[config.mk]
export PLATFORM = ihp-sg13g2
export DESIGN_NAME = muldiv_unit_flat
export DESIGN_NICKNAME = d
export VERILOG_FILES = /design/src/rtl/muldiv_unit_pkg.sv /design/src/rtl/muldiv_unit_if.sv /design/src/rtl/muldiv_unit.sv /design/src/flat_wrapper.sv
export SDC_FILE = /design/constraint.sdc
export NUM_CORES = 1
export LEC_CHECK = 0
export ABC_AREA = 1
export BUFFER_PORTS_ARGS = -buffer_cell sg13g2_buf_2
export CAP_MARGIN = 10
export CORE_MARGIN = 22
export CORE_UTILIZATION = 46
export DETAILED_ROUTE_END_ITERATION = 7
export HOLD_SLACK_MARGIN = 0.05
export SLEW_MARGIN = 40
export SYNTH_ARGS = -nofsm -noshare
export SYNTH_HDL_FRONTEND = slang
export SYNTH_SLANG_ARGS = --single-unit
[constraint.sdc]
create_clock -name clk -period 7.29 [get_ports clk]
set_input_delay 1.458 -clock clk [delete_from_list [all_inputs] [get_ports clk]]
set_output_delay 1.458 -clock clk [all_outputs]
set_load 0.1 [all_outputs]
[src/rtl/muldiv_unit_pkg.sv]
// Shared types for the iterative multiply/divide unit: operation codes, FSM states and decode
// helpers.
package muldiv_unit_pkg;

    localparam int unsigned Width = 32;

    typedef enum logic [1:0] {
        MdMult  = 2'b00,
        MdMultu = 2'b01,
        MdDiv   = 2'b10,
        MdDivu  = 2'b11
    } md_op_e;

    typedef enum logic [1:0] {
        MdIdle = 2'b00,
        MdRun  = 2'b01,
        MdFix  = 2'b10,
        MdDone = 2'b11
    } md_state_e;

    function automatic logic md_is_signed(md_op_e op);
        return op inside {MdMult, MdDiv};
    endfunction

    function automatic logic md_is_div(md_op_e op);
        return op inside {MdDiv, MdDivu};
    endfunction

endpackage

[src/rtl/muldiv_unit_if.sv]
// Request/response bundle between the ALU HI/LO path (master) and the multiply/divide unit
// (slave).
interface muldiv_unit_if #(
    parameter int unsigned WIDTH = muldiv_unit_pkg::Width
);
    logic                       start;
    muldiv_unit_pkg::md_op_e    op;
    logic [WIDTH-1:0]           a;
    logic [WIDTH-1:0]           b;
    logic                       busy;
    logic                       done;
    logic [WIDTH-1:0]           hi;
    logic [WIDTH-1:0]           lo;
    logic                       div_zero;

    modport master (
        output start, op, a, b,
        input  busy, done, hi, lo, div_zero
    );

    modport slave (
        input  start, op, a, b,
        output busy, done, hi, lo, div_zero
    );
endinterface

[src/rtl/muldiv_unit.sv]
// Iterative 32-bit multiply/divide: shift-add multiply or restoring divide over a shared 64-bit
// accumulator, 33 cycles from accepted start to done, results held in HI/LO.
module muldiv_unit
    import muldiv_unit_pkg::*;
#(
    parameter int unsigned WIDTH = Width
) (
    input  logic          clk,
    input  logic          rst_n,
    muldiv_unit_if.slave  md
);

    md_state_e            state_q;
    logic [4:0]           cnt_q;
    logic [2*WIDTH-1:0]   acc_q;
    logic [WIDTH-1:0]     opnd_q;
    logic [WIDTH-1:0]     hi_q;
    logic [WIDTH-1:0]     lo_q;
    logic                 is_div_q;
    logic                 res_neg_q;
    logic                 a_neg_q;
    logic                 busy_q;
    logic                 done_q;
    logic                 div_zero_q;

    logic                 a_neg;
    logic                 b_neg;
    logic [WIDTH-1:0]     a_mag;
    logic [WIDTH-1:0]     b_mag;
    logic [WIDTH:0]       mul_sum;
    logic [WIDTH:0]       prem;
    logic                 div_ge;
    logic [WIDTH-1:0]     rem_next;
    logic [2*WIDTH-1:0]   acc_next;
    logic [2*WIDTH-1:0]   prod;
    logic [WIDTH-1:0]     quot;
    logic [WIDTH-1:0]     rem;
    logic                 dz;

    always_comb begin
        a_neg    = md_is_signed(md.op) && md.a[WIDTH-1];
        b_neg    = md_is_signed(md.op) && md.b[WIDTH-1];
        a_mag    = a_neg ? -md.a : md.a;
        b_mag    = b_neg ? -md.b : md.b;

        mul_sum  = {1'b0, acc_q[2*WIDTH-1:WIDTH]} + (acc_q[0] ? {1'b0, opnd_q} : '0);

        // When the subtract succeeds the true remainder is below the divisor, so 32 bits suffice.
        prem     = {acc_q[2*WIDTH-1:WIDTH], acc_q[WIDTH-1]};
        div_ge   = prem >= {1'b0, opnd_q};
        rem_next = div_ge ? (prem[WIDTH-1:0] - opnd_q) : prem[WIDTH-1:0];

        acc_next = is_div_q ? {rem_next, acc_q[WIDTH-2:0], div_ge}
                            : {mul_sum, acc_q[WIDTH-1:1]};

        prod     = res_neg_q ? -acc_q : acc_q;
        quot     = res_neg_q ? -acc_q[WIDTH-1:0] : acc_q[WIDTH-1:0];
        // With a zero divisor every step subtracts nothing, leaving |a| in the upper half.
        rem      = a_neg_q ? -acc_q[2*WIDTH-1:WIDTH] : acc_q[2*WIDTH-1:WIDTH];
        dz       = is_div_q && (opnd_q == '0);
    end

    always_ff @(posedge clk or negedge rst_n) begin
        if (!rst_n) begin
            state_q    <= MdIdle;
            cnt_q      <= '0;
            acc_q      <= '0;
            opnd_q     <= '0;
            hi_q       <= '0;
            lo_q       <= '0;
            is_div_q   <= 1'b0;
            res_neg_q  <= 1'b0;
            a_neg_q    <= 1'b0;
            busy_q     <= 1'b0;
            done_q     <= 1'b0;
            div_zero_q <= 1'b0;
        end else begin
            unique case (state_q)
                MdIdle: begin
                    if (md.start) begin
                        is_div_q  <= md_is_div(md.op);
                        acc_q     <= {{WIDTH{1'b0}}, a_mag};
                        opnd_q    <= b_mag;
                        a_neg_q   <= a_neg;
                        res_neg_q <= a_neg ^ b_neg;
                        cnt_q     <= '0;
                        busy_q    <= 1'b1;
                        state_q   <= MdRun;
                    end
                end
                MdRun: begin
                    acc_q <= acc_next;
                    cnt_q <= cnt_q + 5'd1;
                    if (cnt_q == 5'd31) begin
                        state_q <= MdFix;
                    end
                end
                MdFix: begin
                    if (is_div_q) begin
                        hi_q <= rem;
                        lo_q <= dz ? '1 : quot;
                    end else begin
                        hi_q <= prod[2*WIDTH-1:WIDTH];
                        lo_q <= prod[WIDTH-1:0];
                    end
                    div_zero_q <= dz;
                    done_q     <= 1'b1;
                    state_q    <= MdDone;
                end
                MdDone: begin
                    done_q  <= 1'b0;
                    busy_q  <= 1'b0;
                    state_q <= MdIdle;
                end
                default: state_q <= MdIdle;
            endcase
        end
    end

    assign md.busy     = busy_q;
    assign md.done     = done_q;
    assign md.hi       = hi_q;
    assign md.lo       = lo_q;
    assign md.div_zero = div_zero_q;

endmodule

[src/flat_wrapper.sv]
// flat-port wrapper written by rule: the top's interface ports become plain ports
module muldiv_unit_flat import muldiv_unit_pkg::*;
#(
    parameter int unsigned WIDTH = Width
)
  (clk, rst_n, md_start, md_op, md_a, md_b, md_busy, md_done, md_hi, md_lo, md_div_zero);
  muldiv_unit_if #(.WIDTH(WIDTH)) md_i ();
  input  logic clk;
  input  logic rst_n;
  input wire logic [$bits(md_i.start)-1:0] md_start;
  input wire logic [$bits(md_i.op)-1:0] md_op;
  input wire logic [$bits(md_i.a)-1:0] md_a;
  input wire logic [$bits(md_i.b)-1:0] md_b;
  output wire logic [$bits(md_i.busy)-1:0] md_busy;
  output wire logic [$bits(md_i.done)-1:0] md_done;
  output wire logic [$bits(md_i.hi)-1:0] md_hi;
  output wire logic [$bits(md_i.lo)-1:0] md_lo;
  output wire logic [$bits(md_i.div_zero)-1:0] md_div_zero;
  assign md_i.start = md_start;
  assign md_i.op = md_op;
  assign md_i.a = md_a;
  assign md_i.b = md_b;
  assign md_busy = md_i.busy;
  assign md_done = md_i.done;
  assign md_hi = md_i.hi;
  assign md_lo = md_i.lo;
  assign md_div_zero = md_i.div_zero;
  muldiv_unit #(.WIDTH(WIDTH)) u_core (.clk(clk), .rst_n(rst_n), .md(md_i));
endmodule
[After elaboration in Yosys (flattened, before gate mapping)]
Cells that the tools add are included.
Storage, ports and cells
  output and inout bits: 67
  flip-flop bits (word level): 173
  bits of input ports: 69
Cells by class
  reduce and logical (&&, ||, !) cells: 15
  multiplexer cells: 21
  bitwise logic cells: 1
  equality and inequality tests: 8
  order comparisons: 1
  $add $sub $neg: 8
Operators with widths (number)
  2-to-1 mux 32 bit: 9
  2-to-1 mux 64 bit: 3
  negator 32 bit: 4
  one-hot mux 64 bit (2 select lines): 1
  negator 64 bit: 1
  adder 32 x 33 -> 33 bit: 1
  greater-or-equal comparator 33 x 32 -> 1 bit: 1
  logical NOT 32 bit: 1
  subtractor 32 bit: 1
  one-hot mux 5 bit (2 select lines): 1
  nonzero test 2 bit: 5
  equality test 2 bit (second input constant): 4
  one-hot mux 2 bit (4 select lines): 1
  AND reduction 2 bit: 4
  adder 5 x 1 -> 5 bit (second input constant): 1
  equality test 5 bit (second input constant): 1
  2-to-1 mux 5 bit: 1
  logical NOT 2 bit: 2
  2-to-1 mux 2 bit: 2
  one-hot mux 1 bit (2 select lines): 2
  logical AND 1 bit: 3
  equality test 2 x 1 -> 1 bit (second input constant): 1
  != test 2 x 1 -> 1 bit (second input constant): 1
  != test 2 bit (second input constant): 1
  2 further kinds: 2

[Longest topological paths before layout]
Gate-level depths: netlist of run 1.
  word-level depth: 6
  gate-level depth with buffers: 42
  mapped depth without buffers: 40

[Worst setup path before layout of run 1]
Ideal clock, no wire load.
  kind: in2reg
  start: input port md_a[1]
  end: register u_core.acc_q[31]
  buffers on the path: 0
  data arrival time: 3.963 ns
  required time: 7.163 ns
  path slack: 3.199 ns
  cell stages on the path: 35
  cell sequence: nor2_2 nand3b_1 nor2_2 inv_1 nor3_2 nand3b_1 nor2_2 inv_1 nor4_1 nand2b_2 nor2_1 inv_1 nor2_2 inv_1 nor3_1 nand2b_2 nor2_1 inv_1 nor2_2 inv_1 nor3_1 nand2b_2 nor2_1 inv_1 nor2_1 inv_1 nor2_1 inv_1 nor2_1 nand2_1 nor2_2 inv_1 o21ai_1 nand3_1 a22oi_1
Between the ends
  longest elaborated chain between the ends: 4
RTL lines
  start, declared: RTL line flat_wrapper.sv:12  | input wire logic [$bits(md_i.a)-1:0] md_a;
  negator 32 bit: RTL line muldiv_unit.sv:43  | a_mag = a_neg ? -md.a : md.a;
  2-to-1 mux 32 bit: RTL line muldiv_unit.sv:43
  2-to-1 mux 64 bit: RTL line muldiv_unit.sv:80  | if (md.start) begin
  one-hot mux 64 bit (2 select lines): RTL line muldiv_unit.sv:78  | unique case (state_q)
  end signal, assigned: RTL line muldiv_unit.sv:82  | acc_q <= {{WIDTH{1'b0}}, a_mag};
  end signal, assigned: RTL line muldiv_unit.sv:92  | acc_q <= acc_next;
  end, declared: RTL line muldiv_unit.sv:15  | logic [2*WIDTH-1:0] acc_q;
No other way between the ends. The select of a mux whose other input is x is not followed.
A chain may end at the register's enable or synchronous reset.

[Final worst setup path of run 1]
  start: input port md_a[0]
  end: register u_core.acc_q[31]
Same word-level chain as after synthesis.

==> implementation parameters, run 1 <==
Parameter                              Value

Outcome
  Result of the run ... complete, but fails checks
  Failing checks ... max-fanout violations

STA
  Shortest clock period the worst path allows after layout ... approximately 4.4 ns
  Setup repair after global routing missed its margin ... false
  Worst setup margin ... 2.90 ns
  Relative max-transition margin ... around 84%
  Maximum clock frequency ... approximately 0.23 GHz
  Maximum clock skew at final layout ... between 0.02 and 0.025 ns
  Final Slew Violations ... 0
  Final setup violation count ... 0
  Actual slew at the worst max-slew pin ... about 0.4 ns
  Max-fanout violation count ... 1
  Worst hold margin ... 0.288 ns
  Fraction of the cycle the final worst path needs ... about three fifths
  Setup total negative slack ... 0 ns
  Hold violation total from the final report ... 0

Routing
  Detailed-route vias per instance ... a little over 6
  Average wire per cell in the routed design ... ~26 µm
  Number of remaining DRC errors ... 0
  Antenna-violating nets left ... 0
  Final routed wirelength across all metal layers ... ~56000 µm
  First-iteration detailed-routing DRC count ... slightly above 600
  Router iterations before antenna repair ... 5
  Routed length on Metal4 ... between 1500 and 2000 µm
  Sum of Metal3 wire segment lengths after detailed routing ... between 20000 and 30000 µm
  WL Metal2 ... between 20000 and 30000 µm
  Routed vias ... between 10000 and 15000

Hold path
  Hold Crit Class ... reg2reg
  Number of stages on the worst hold path ... 2
  Hold worst-path end ... u_core.cnt_q[3]
  Hold Startpoint ... u_core.cnt_q[3]

CTS
  Largest buffer count on any clock path ... 3
  Number of setup buffers added after CTS ... 0
  Clock sink count ... 173
  Level count of the clock H-tree ... 5
  TritonCTS Buffers ... around 50
  Root Driver ... sg13g2_buf_8
  Clock latency on the worst-skew pair ... 0.38 ns
  CTS tree ... done
  # hold bufs at CTS ... 0
  Clock-pin slew reported for the worst setup and hold paths after clock tree synthesis ... about 0.03 ns
  Post_cts resized ... 0

Global route
  Combined global-route utilization of all metal layers ... 9.84%
  Wire length of the first global-routing pass ... 86000 µm
  Grt ovf ... 0
  Via count of the first global-routing pass ... 13300
  Largest net degree at the start of global routing ... 17
  Number of antenna violations at the first check in global routing ... 0

Setup path
  Critical path launch point ... md_a[0]
  Crit-path leading delay family ... simple AND/OR/NAND/NOR gates
  RR Startpoint ... u_core.opnd_q[2]
  Required time at the worst-slack endpoint ... between 7 and 8 ns
  Critical path fanouts, max ... 4
  WS Path Type ... in2reg
  Register-to-Register Path Depth ... 39
  Most common cell on crit path ... sg13g2_inv_1
  Combined buffer and inverter count along the critical path ... 11
  Data arrival time of the critical path ... between 4 and 5 ns
  Slowest cell on crit path ... sg13g2_nand3b_1
  Worst flop-to-flop path endpoint ... u_core.acc_q[50]
  FF-to-FF setup slack ... between 3 and 4 ns
  Crit start category ... primary input
  Critical path endpoint category ... flip-flop
  Delay contributed by the slowest stage of the critical path ... about 0.20 ns

Floorplanning
  Die Width ... roughly 270 µm
  Site row count ... 60
  Height of the die ... about 270 µm
  Tap cells ... 0
  Core area ... about 52000 µm²
  Ports placed on the boundary ... 136
  Effective utilization at floorplan ... between 40% and 50%
  Floorplan die area ... roughly 74000 µm²

Layout
  Area overhead of the layout relative to synthesis ... 9.92%
  Final antenna diode count ... 0
  Number of nets at the end of the flow ... 2188
  Final design utilization ... 51.1%
  Share of layout cells above drive strength 1 ... a little under an eighth
  Number of cells in the finished layout apart from fillers ... 2130

Placement
  Number of input and output port buffers inserted ... between 100 and 150
  Placer Congestion ... between 0.5 and 0.6
  Pre-CTS WS ... between 2 and 3 ns
  Cell count after placement ... slightly above 2000
  Post-DP HPWL ... 44700 µm

Power and ir drop
  Static Leakage ... 1.68 µW
  Switching share of power ... between 40% and 50%
  Part of the total power dissipated in combinational logic ... about half
  Psw ... about 2900 µW
  Fraction of power consumed by sequential logic ... about a third
  Internal power ... approximately 3600 µW
  Fraction of power consumed by the clock network ... about 15%
  Total power per unit cell area ... around 250 nW/µm²
  Max rail drop VDD ... about 4.6 mV

Yosys
  Predominant post-synthesis flop cell ... sg13g2_dfrbpq_1
  Total standard cell area after synthesis ... around 24000 µm²
  Post-Syn Area per Cell ... between 10 and 15 µm²
  Flop and latch count out of synthesis ... about 170
  Count of mapped cells out of synthesis ... 1939
  Synthesized Nets ... roughly 2000
  Sequential share of the synthesized area ... 35.2%
  Yosys synthesis warning count ... 1
  Post-synthesis cell type count ... 36

Job
  Max_cap viols ... 0
## through the flow
stage | cell area, µm² | power [µW]
final | 26500 | 6510
after global routing | 26500 | 6940
after CTS | 26500 | 6500
after detailed placement | 24900 | 5480
after global placement | 24900 | 5440
after floorplan | 24100 | 4790
## worst reg2reg max path, delay by kind of cell (launching register included)
kind	cells	stage delay, ns
xor gates and xnor gates	1	0.14
AOI/OAI and AO/OA	1	0.17
DFF	1	0.28
buffers and inverters	3	0.50
and+or+nand+nor	34	2.62
## worst max-delay path by stage
stage,end,slack (ns),cells past startpoint
after floorplan,u_core.acc_q[31],3.20,35
after global placement,u_core.acc_q[31],2.72,36
after detailed placement,u_core.acc_q[31],2.66,36
after CTS,u_core.acc_q[31],3.00,36
after global routing,u_core.acc_q[31],2.55,36
final,u_core.acc_q[31],2.90,36
## cells by family (layout without fill, tap and decap cells)
| logic type | count (synthesis) | in the layout | synth area share, % |
|---|---|---|---|
| flops | 173 | 173 | 35.2 |
| compound gates | 441 | 441 | 17.4 |
| buf+inv | 372 | 563 | 11.2 |
| xor+xnor | 127 | 127 | 7.66 |
| simple gates | 826 | 826 | 28.5 |
## sequential cells by signal, summed over array words and instances (netlist names)
name	cells
u_core.cnt_q	5
u_core.md.lo	32
u_core.md.done	1
u_core.state_q	2
u_core.a_neg_q	1
u_core.res_neg_q	1
u_core.is_div_q	1
u_core.md.div_zero	1
u_core.md.busy	1
u_core.md.hi	32
u_core.acc_q	64
u_core.opnd_q	32
## power by group through the flow
stage | Sequential, µW | Clock (µW) | Combinational (µW)
after floorplan | 2620 | 0 | 2160
after global placement | 2210 | 0 | 3230
after detailed placement | 2210 | 0 | 3270
after CTS | 2210 | 997 | 3300
after global routing | 2250 | 1040 | 3650
final | 2200 | 992 | 3310
## synth_stat cells (13+ instances only)
library cell     instances  area (µm²)
sg13g2_buf_1           114         827
sg13g2_o21ai_1         132        1200
sg13g2_nand2_1         290        2100
sg13g2_a21oi_1         218        1980
sg13g2_nor2_2           17         185
sg13g2_nand3_1         118        1070
sg13g2_nand2b_1         21         191
sg13g2_nor2_1          221        1600
sg13g2_xor2_1           18         261
sg13g2_buf_8            13         307
sg13g2_nor2b_1          30         272
sg13g2_dfrbpq_1        173        8480
sg13g2_a22oi_1          75         814
sg13g2_nor3_1           40         363
sg13g2_nand2_2          18         196
sg13g2_nand3b_1         29         368
sg13g2_xnor2_1         109        1580
sg13g2_inv_1           214        1160
## final cells by class
type | count | area, µm²
fill | 3223 | 25400
multi-input combinational | 1394 | 12900
timing repair buffer | 275 | 2240
clock inverter | 13 | 70.8
inverter | 226 | 1270
sequential | 173 | 8480
clock buffer | 49 | 1500
## layer usage
layer / up-vias / share of wire, % / global-route usage (%)
Metal5: - / 0 / 0
Metal4: 0 / 3.5 / 0.387
Metal3: 327 / 50 / 17.8
Metal2: 5894 / 46 / 21.6
Metal1: 6807 / - / -
## cells in the final DEF (no fill, tap or decap), types with 2 or more instances in the layout
cell type,count
sg13g2_a22oi_1,75
sg13g2_nor3_2,7
sg13g2_and2_1,2
sg13g2_buf_16,16
sg13g2_nand3_1,118
sg13g2_nor2b_1,30
sg13g2_buf_8,33
sg13g2_nand2b_1,21
sg13g2_o21ai_1,132
sg13g2_dfrbpq_1,173
sg13g2_xor2_1,18
sg13g2_buf_1,140
sg13g2_inv_2,10
sg13g2_nor2_1,221
sg13g2_nand2_2,18
sg13g2_buf_2,135
sg13g2_a21o_1,12
sg13g2_a21oi_2,3
sg13g2_nor3_1,40
sg13g2_a21oi_1,218
sg13g2_inv_1,227
sg13g2_nand2b_2,4
sg13g2_nor4_1,12
sg13g2_nand2_1,290
sg13g2_nor2_2,17
sg13g2_xnor2_1,109
sg13g2_or2_1,2
sg13g2_nand4_1,12
sg13g2_nand3b_1,29
Note: power is estimated with default switching activity, not from simulation.
==> run 2, diff against run 1 <==
Clock period 7.29 ns to 4.2 ns, I/O delays scaled along.
==> run 2 against run 1 <==
  * Cell count hardly changed
  * Die area is the same
  * Largest cell class unchanged
  * Critical endpoint is now u_core.md.hi[29]
  * Flip-flop and latch count stayed put
  * The run still ends with max-fanout violations unresolved
  * Sequential power rose by 74%
  * Core utilization barely moved
  * First-iteration DRC count grew 22%
  * Cell area about the same
  * Clock-buffer cell count did not move
  * Clock power rose by 72%
==> implementation parameters, run 2 (same netlist as run 1, synthesis figures left out) <==
Parameter                              Value

Layout
  Area overhead of the layout relative to synthesis ... 9.87%
  Share of layout cells above drive strength 1 ... 11.7%
  Register containing the most flip-flops in the final layout ... u_core.acc_q
  Leading cell types in the layout, fill and taps excluded ... sg13g2_nand2_1, sg13g2_inv_1, sg13g2_nor2_1
  Flip-flop count of the largest register, all copies and words added ... between 60 and 70
  Number of nets at the end of the flow ... between 2000 and 2500
  Leading cell type in the layout, fill and taps excluded ... sg13g2_nand2_1
  Final antenna diode count ... 0
  Number of cells in the finished layout apart from fillers ... 2128

STA
  Final setup violation count ... 0
  Shortest clock period the worst path allows after layout ... about 3.7 ns
  Actual slew at the worst max-slew pin ... 0.521 ns
  Worst setup margin ... between 0.4 and 0.5 ns
  Max-fanout violation count ... 1
  Maximum clock frequency ... between 0.2 and 0.3 GHz
  Relative max-transition margin ... approximately 79%
  Setup total negative slack ... 0 ns
  Hold violation total from the final report ... 0
  Worst hold margin ... a little under 0.3 ns
  Fraction of the cycle the final worst path needs ... slightly below 90%
  Setup repair after global routing missed its margin ... false
  Maximum clock skew at final layout ... ~0.026 ns
  Final Slew Violations ... 0

Floorplanning
  Site row count ... 60
  Effective utilization at floorplan ... between 40% and 50%
  Ports placed on the boundary ... 136
  Die Width ... roughly 270 µm
  Floorplan die area ... between 70000 and 80000 µm²
  Tap cells ... 0
  Height of the die ... about 270 µm
  Core area ... between 50000 and 60000 µm²

Power and ir drop
  Max rail drop VDD ... about 14 mV
  Total power per unit cell area ... 425 nW/µm²
  Static Leakage ... ~1.7 µW

Placement
  Post-DP HPWL ... ~45000 µm
  Placer Congestion ... 0.503
  Number of input and output port buffers inserted ... between 100 and 150
  Cell count after placement ... roughly 2100
  Pre-CTS WS ... slightly below 0.3 ns

Setup path
  Worst flop-to-flop path endpoint ... u_core.md.hi[29]
  Critical path fanouts, max ... 8
  FF-to-FF setup slack ... approximately 0.48 ns
  Data arrival time of the critical path ... between 3 and 4 ns
  Most common cell on crit path ... sg13g2_nor2_2
  WS Path Type ... reg2reg
  Slowest cell on crit path ... sg13g2_dfrbpq_1
  RR Startpoint ... u_core.acc_q[0]
  Crit start category ... flip-flop
  Critical path endpoint category ... flip-flop
  Register-to-Register Path Depth ... 35
  Required time at the worst-slack endpoint ... approximately 4.5 ns
  Delay contributed by the slowest stage of the critical path ... 0.28 ns

Global route
  Grt ovf ... 0
  Number of antenna violations at the first check in global routing ... 0
  Largest net degree at the start of global routing ... 17
  Wire length of the first global-routing pass ... 85000 µm
  Via count of the first global-routing pass ... 13300
  Combined global-route utilization of all metal layers ... under 10%

Outcome
  Result of the run ... complete, but fails checks
  Failing checks ... max-fanout violations

Hold path
  Hold Crit Class ... reg2reg
  Hold Startpoint ... u_core.md.div_zero
  Hold worst-path end ... u_core.md.div_zero
  Number of stages on the worst hold path ... 2

Routing
  First-iteration detailed-routing DRC count ... about 740
  Detailed-route vias per instance ... 6.10
  Average wire per cell in the routed design ... around 26 µm
  Antenna-violating nets left ... 0
  Routed vias ... 13000
  Router iterations before antenna repair ... 4
  Number of remaining DRC errors ... 0
  Final routed wirelength across all metal layers ... 54600 µm

CTS
  Largest buffer count on any clock path ... 3
  Number of setup buffers added after CTS ... 0
  Clock-pin slew reported for the worst setup and hold paths after clock tree synthesis ... approximately 0.03 ns
  Clock sink count ... about 170
  TritonCTS Buffers ... 49
  Level count of the clock H-tree ... 5
  CTS tree ... done
  Clock latency on the worst-skew pair ... between 0.3 and 0.4 ns
  # hold bufs at CTS ... 0
  Root Driver ... sg13g2_buf_8

Job
  Max_cap viols ... 0
run 2: changes by cell type in the layout (fill, tap and decap cells not counted):
cell	change
sg13g2_buf_2	+2
sg13g2_buf_1	-4
run 2: worst max-delay path by stage:
stage	from	endpoint	slack, ns	cells past startpoint
finish	u_core.acc_q[0]	u_core.md.hi[29]	0.48	35
floorplan	md_a[1]	u_core.acc_q[31]	0.73	35
global route	u_core.opnd_q[2]	u_core.acc_q[53]	0.02	39
CTS	u_core.acc_q[32]	u_core.acc_q[50]	0.48	40
global placement	md_a[1]	u_core.acc_q[31]	0.35	36
detailed placement	md_a[0]	u_core.acc_q[31]	0.29	36
run 2: per-stage QoR:
| step | utilization [%] | total power (µW) | area (µm²) |
|---|---|---|---|
| floorplan | - | 8310 | 24100 |
| global placement | 48.0 | 9440 | 24900 |
| detailed placement | 48.0 | 9510 | 24900 |
| CTS | 51.0 | 11300 | 26500 |
| global route | 51.1 | 12000 | 26500 |
| finish | 51.1 | 11300 | 26500 |
run 2: layout make-up:
cell class / instances / area, µm²
Sequential cell: 173 / 8480
Multi-Input combinational cell: 1394 / 12900
Inverter: 226 / 1270
Clock buffer: 49 / 1500
Timing Repair Buffer: 273 / 2230
Fill cell: 3167 / 25400
Clock inverter: 13 / 70.8
run 2: report_power, final:
part | switching, µW | internal (µW)
Combinational | 3930 | 1790
Sequential | 490 | 3340
Clock | 568 | 1140
run 2: what timing repair did:
item,4_1_cts,5_1_grt
resized for setup,0,1
hold endpoints to repair,0,0
setup endpoints to repair,0,1
run 2: routing by layer:
metal   up-vias  part of all wire, %  wire (µm)  GRT usage (%)
Metal1     6796                    -          -              -
Metal2     5901                   45      24600           20.7
Metal3      279                   51      28000           18.1
Metal4        7                  3.3       1790          0.205
Metal5        -                 0.13         72              0
run 2: worst max-delay path: cells and delay by family, from the launching register on:
kind	cells	cell delay [ns]
AND/OR/NAND/NOR	28	2.78
XOR/XNOR	1	0.11
flip-flops	1	0.28
buffers and inverters	4	0.17
AO/OA/AOI/OAI	2	0.26
==> run 3, diff against run 2 <==
Settings changed: BUFFER_PORTS_ARGS -buffer_cell sg13g2_buf_2 to -buffer_cell sg13g2_buf_1.
==> run 3 against run 2 <==
  * The run still ends with max-fanout violations unresolved
  * Clock power barely moved
  * Sequential share of layout area rose by 0.28 points
  * Cell count did not move
  * Routed wire length rose by 0.12%
  * Power fell by 0.68%
  * Sequential power barely moved
  * Clock skew fell by 0.0053 ns
  * Die area did not move
  * Non-clock buffer count did not move
  * Flip-flop and latch count did not move
  * First-iteration DRC count fell by 3.2%
  * Worst hold slack improved by 0.0012 ns
  * Largest cell class unchanged
==> implementation parameters, run 3 (same netlist as run 1, synthesis figures left out) <==
Parameter                              Value

Outcome
  Result of the run ... complete, but fails checks
  Failing checks ... max-fanout violations

Placement
  Post-DP HPWL ... roughly 45000 µm
  Number of input and output port buffers inserted ... about 140
  Placer Congestion ... just over 0.5

Routing
  Detailed-route vias per instance ... roughly 6.1
  Routed vias ... 13100
  First-iteration detailed-routing DRC count ... between 700 and 800
  Final routed wirelength across all metal layers ... roughly 55000 µm
  Antenna-violating nets left ... 0
  Number of remaining DRC errors ... 0
  Router iterations before antenna repair ... 5
  Average wire per cell in the routed design ... 25.7 µm

Setup path
  Worst flop-to-flop path endpoint ... u_core.acc_q[62]
  Register-to-Register Path Depth ... 36
  WS Path Type ... reg2reg
  Critical path launch point ... u_core.acc_q[0]
  Critical path endpoint category ... flip-flop
  Required time at the worst-slack endpoint ... 4.45 ns
  Slowest cell on crit path ... sg13g2_buf_1
  Most common cell on crit path ... sg13g2_nand2_1
  FF-to-FF setup slack ... 0.49 ns
  Critical path fanouts, max ... 8
  Worst setup path endpoint ... u_core.acc_q[62]
  RR Startpoint ... u_core.acc_q[0]
  Delay contributed by the slowest stage of the critical path ... just under 0.3 ns
  Crit start category ... flip-flop
  Data arrival time of the critical path ... slightly below 4 ns

STA
  Max-fanout violation count ... 1
  Relative max-transition margin ... around 80%
  Final setup violation count ... 0
  Setup total negative slack ... 0 ns
  Fraction of the cycle the final worst path needs ... 88.3%
  Setup repair after global routing missed its margin ... false
  Maximum clock frequency ... 0.270 GHz
  Maximum clock skew at final layout ... about 0.020 ns
  Actual slew at the worst max-slew pin ... approximately 0.45 ns
  Hold violation total from the final report ... 0
  Final Slew Violations ... 0
  Shortest clock period the worst path allows after layout ... between 3 and 4 ns

Global route
  Via count of the first global-routing pass ... 13200
  Grt ovf ... 0
  Wire length of the first global-routing pass ... 84900 µm
  Largest net degree at the start of global routing ... 17
  Number of antenna violations at the first check in global routing ... 0
  Combined global-route utilization of all metal layers ... 9.71%

Floorplanning
  Site row count ... 60
  Tap cells ... 0
  Height of the die ... between 200 and 300 µm
  Floorplan die area ... approximately 74000 µm²
  Ports placed on the boundary ... about 140
  Die Width ... 273 µm
  Effective utilization at floorplan ... between 40% and 50%
  Core area ... 51800 µm²

Layout
  Combined area of the multi-input logic cells ... between 10000 and 15000 µm²
  Reg area ... approximately 8500 µm²
  Share of layout cells above drive strength 1 ... 5.40%
  Final design utilization ... roughly 51%
  Flip-flop count of the largest register, all copies and words added ... 64
  Number of nets at the end of the flow ... around 2200
  Number of fill cells ... between 3000 and 4000
  Leading cell types in the layout, fill and taps excluded ... sg13g2_nand2_1, sg13g2_buf_1, sg13g2_inv_1
  Area overhead of the layout relative to synthesis ... 8.93%
  Final antenna diode count ... 0
  Leading cell type in the layout, fill and taps excluded ... sg13g2_nand2_1
  Register containing the most flip-flops in the final layout ... u_core.acc_q

Power and ir drop
  Total power per unit cell area ... roughly 430 nW/µm²
  Static Leakage ... 1.71 µW
  Max rail drop VDD ... about 14 mV

CTS
  # hold bufs at CTS ... 0
  TritonCTS Buffers ... 49
  Clock latency on the worst-skew pair ... 0.39 ns
  Level count of the clock H-tree ... 5
  Clock sink count ... 173
  CTS tree ... done
  Clock-pin slew reported for the worst setup and hold paths after clock tree synthesis ... 0.03 ns
  Post_cts resized ... 0
  Root Driver ... sg13g2_buf_8
  Largest buffer count on any clock path ... 3
  Number of setup buffers added after CTS ... 0

Hold path
  Hold Crit Class ... reg2reg

Job
  Max_cap viols ... 0
==> run 3: cell count changes in the layout (fill, tap and decap cells not counted) <==
cell,delta
sg13g2_buf_8,+1
sg13g2_buf_2,-134
sg13g2_buf_1,+133
==> run 3: critical path, delay by kind of cell, from the launching register on <==
kind	cells	cell delay [ns]
flip-flops	1	0.28
buffers and inverters	1	0.29
AND/OR/NAND/NOR	35	2.97
==> run 3: how the worst min path moves through the flow <==
stage / startpoint / endpoint / cells after the start
after floorplan: u_core.cnt_q[3] / u_core.cnt_q[3] / 2
after global placement: u_core.cnt_q[3] / u_core.cnt_q[3] / 2
after detailed placement: u_core.md.div_zero / u_core.md.div_zero / 2
after CTS: u_core.md.div_zero / u_core.md.div_zero / 2
after global routing: u_core.cnt_q[3] / u_core.cnt_q[3] / 2
final: u_core.md.div_zero / u_core.md.div_zero / 2
==> run 3: power breakdown <==
group | total [µW] | switching (µW) | internal, µW
Combinational | 5650 | 3930 | 1720
Sequential | 3820 | 485 | 3340
Clock | 1710 | 565 | 1140
Total | 11200 | 4970 | 6200
==> run 3: final cells by class <==
| cell class | instances | share of cell area [%] |
|---|---|---|
| repair buffers | 273 | 7.64 |
| multi-input cells | 1394 | 49.2 |
| flip-flops and latches | 173 | 32.3 |
| clock buffers | 49 | 5.74 |
| inverters | 226 | 4.83 |
| clock inverters | 13 | 0.270 |
==> run 3: metrics by stage <==
stage | cells | setup WS, ns | area (µm²) | hold slack [ns] | power, µW
6_report | 2128 | 0.491 | 26200 | 0.290 | 11200
5_1_grt | 2128 | 0.0117 | 26200 | 0.299 | 12000
4_1_cts | 2128 | 0.556 | 26200 | 0.292 | 11200
3_5_place_dp | 2066 | 0.227 | 24700 | 0.283 | 9440
3_3_place_gp | 2066 | 0.290 | 24700 | 0.278 | 9350
2_1_floorplan | 1939 | 0.727 | 24100 | 0.267 | 8310
==> run 3: per-layer routing <==
| layer | vias up | GRT usage [%] | routed length (µm) |
|---|---|---|---|
| Metal1 | 6805 | - | - |
| Metal2 | 5911 | 21.2 | 24800 |
| Metal3 | 331 | 17.8 | 27700 |
| Metal4 | 8 | 0.211 | 2090 |
| Metal5 | - | 0 | 16 |
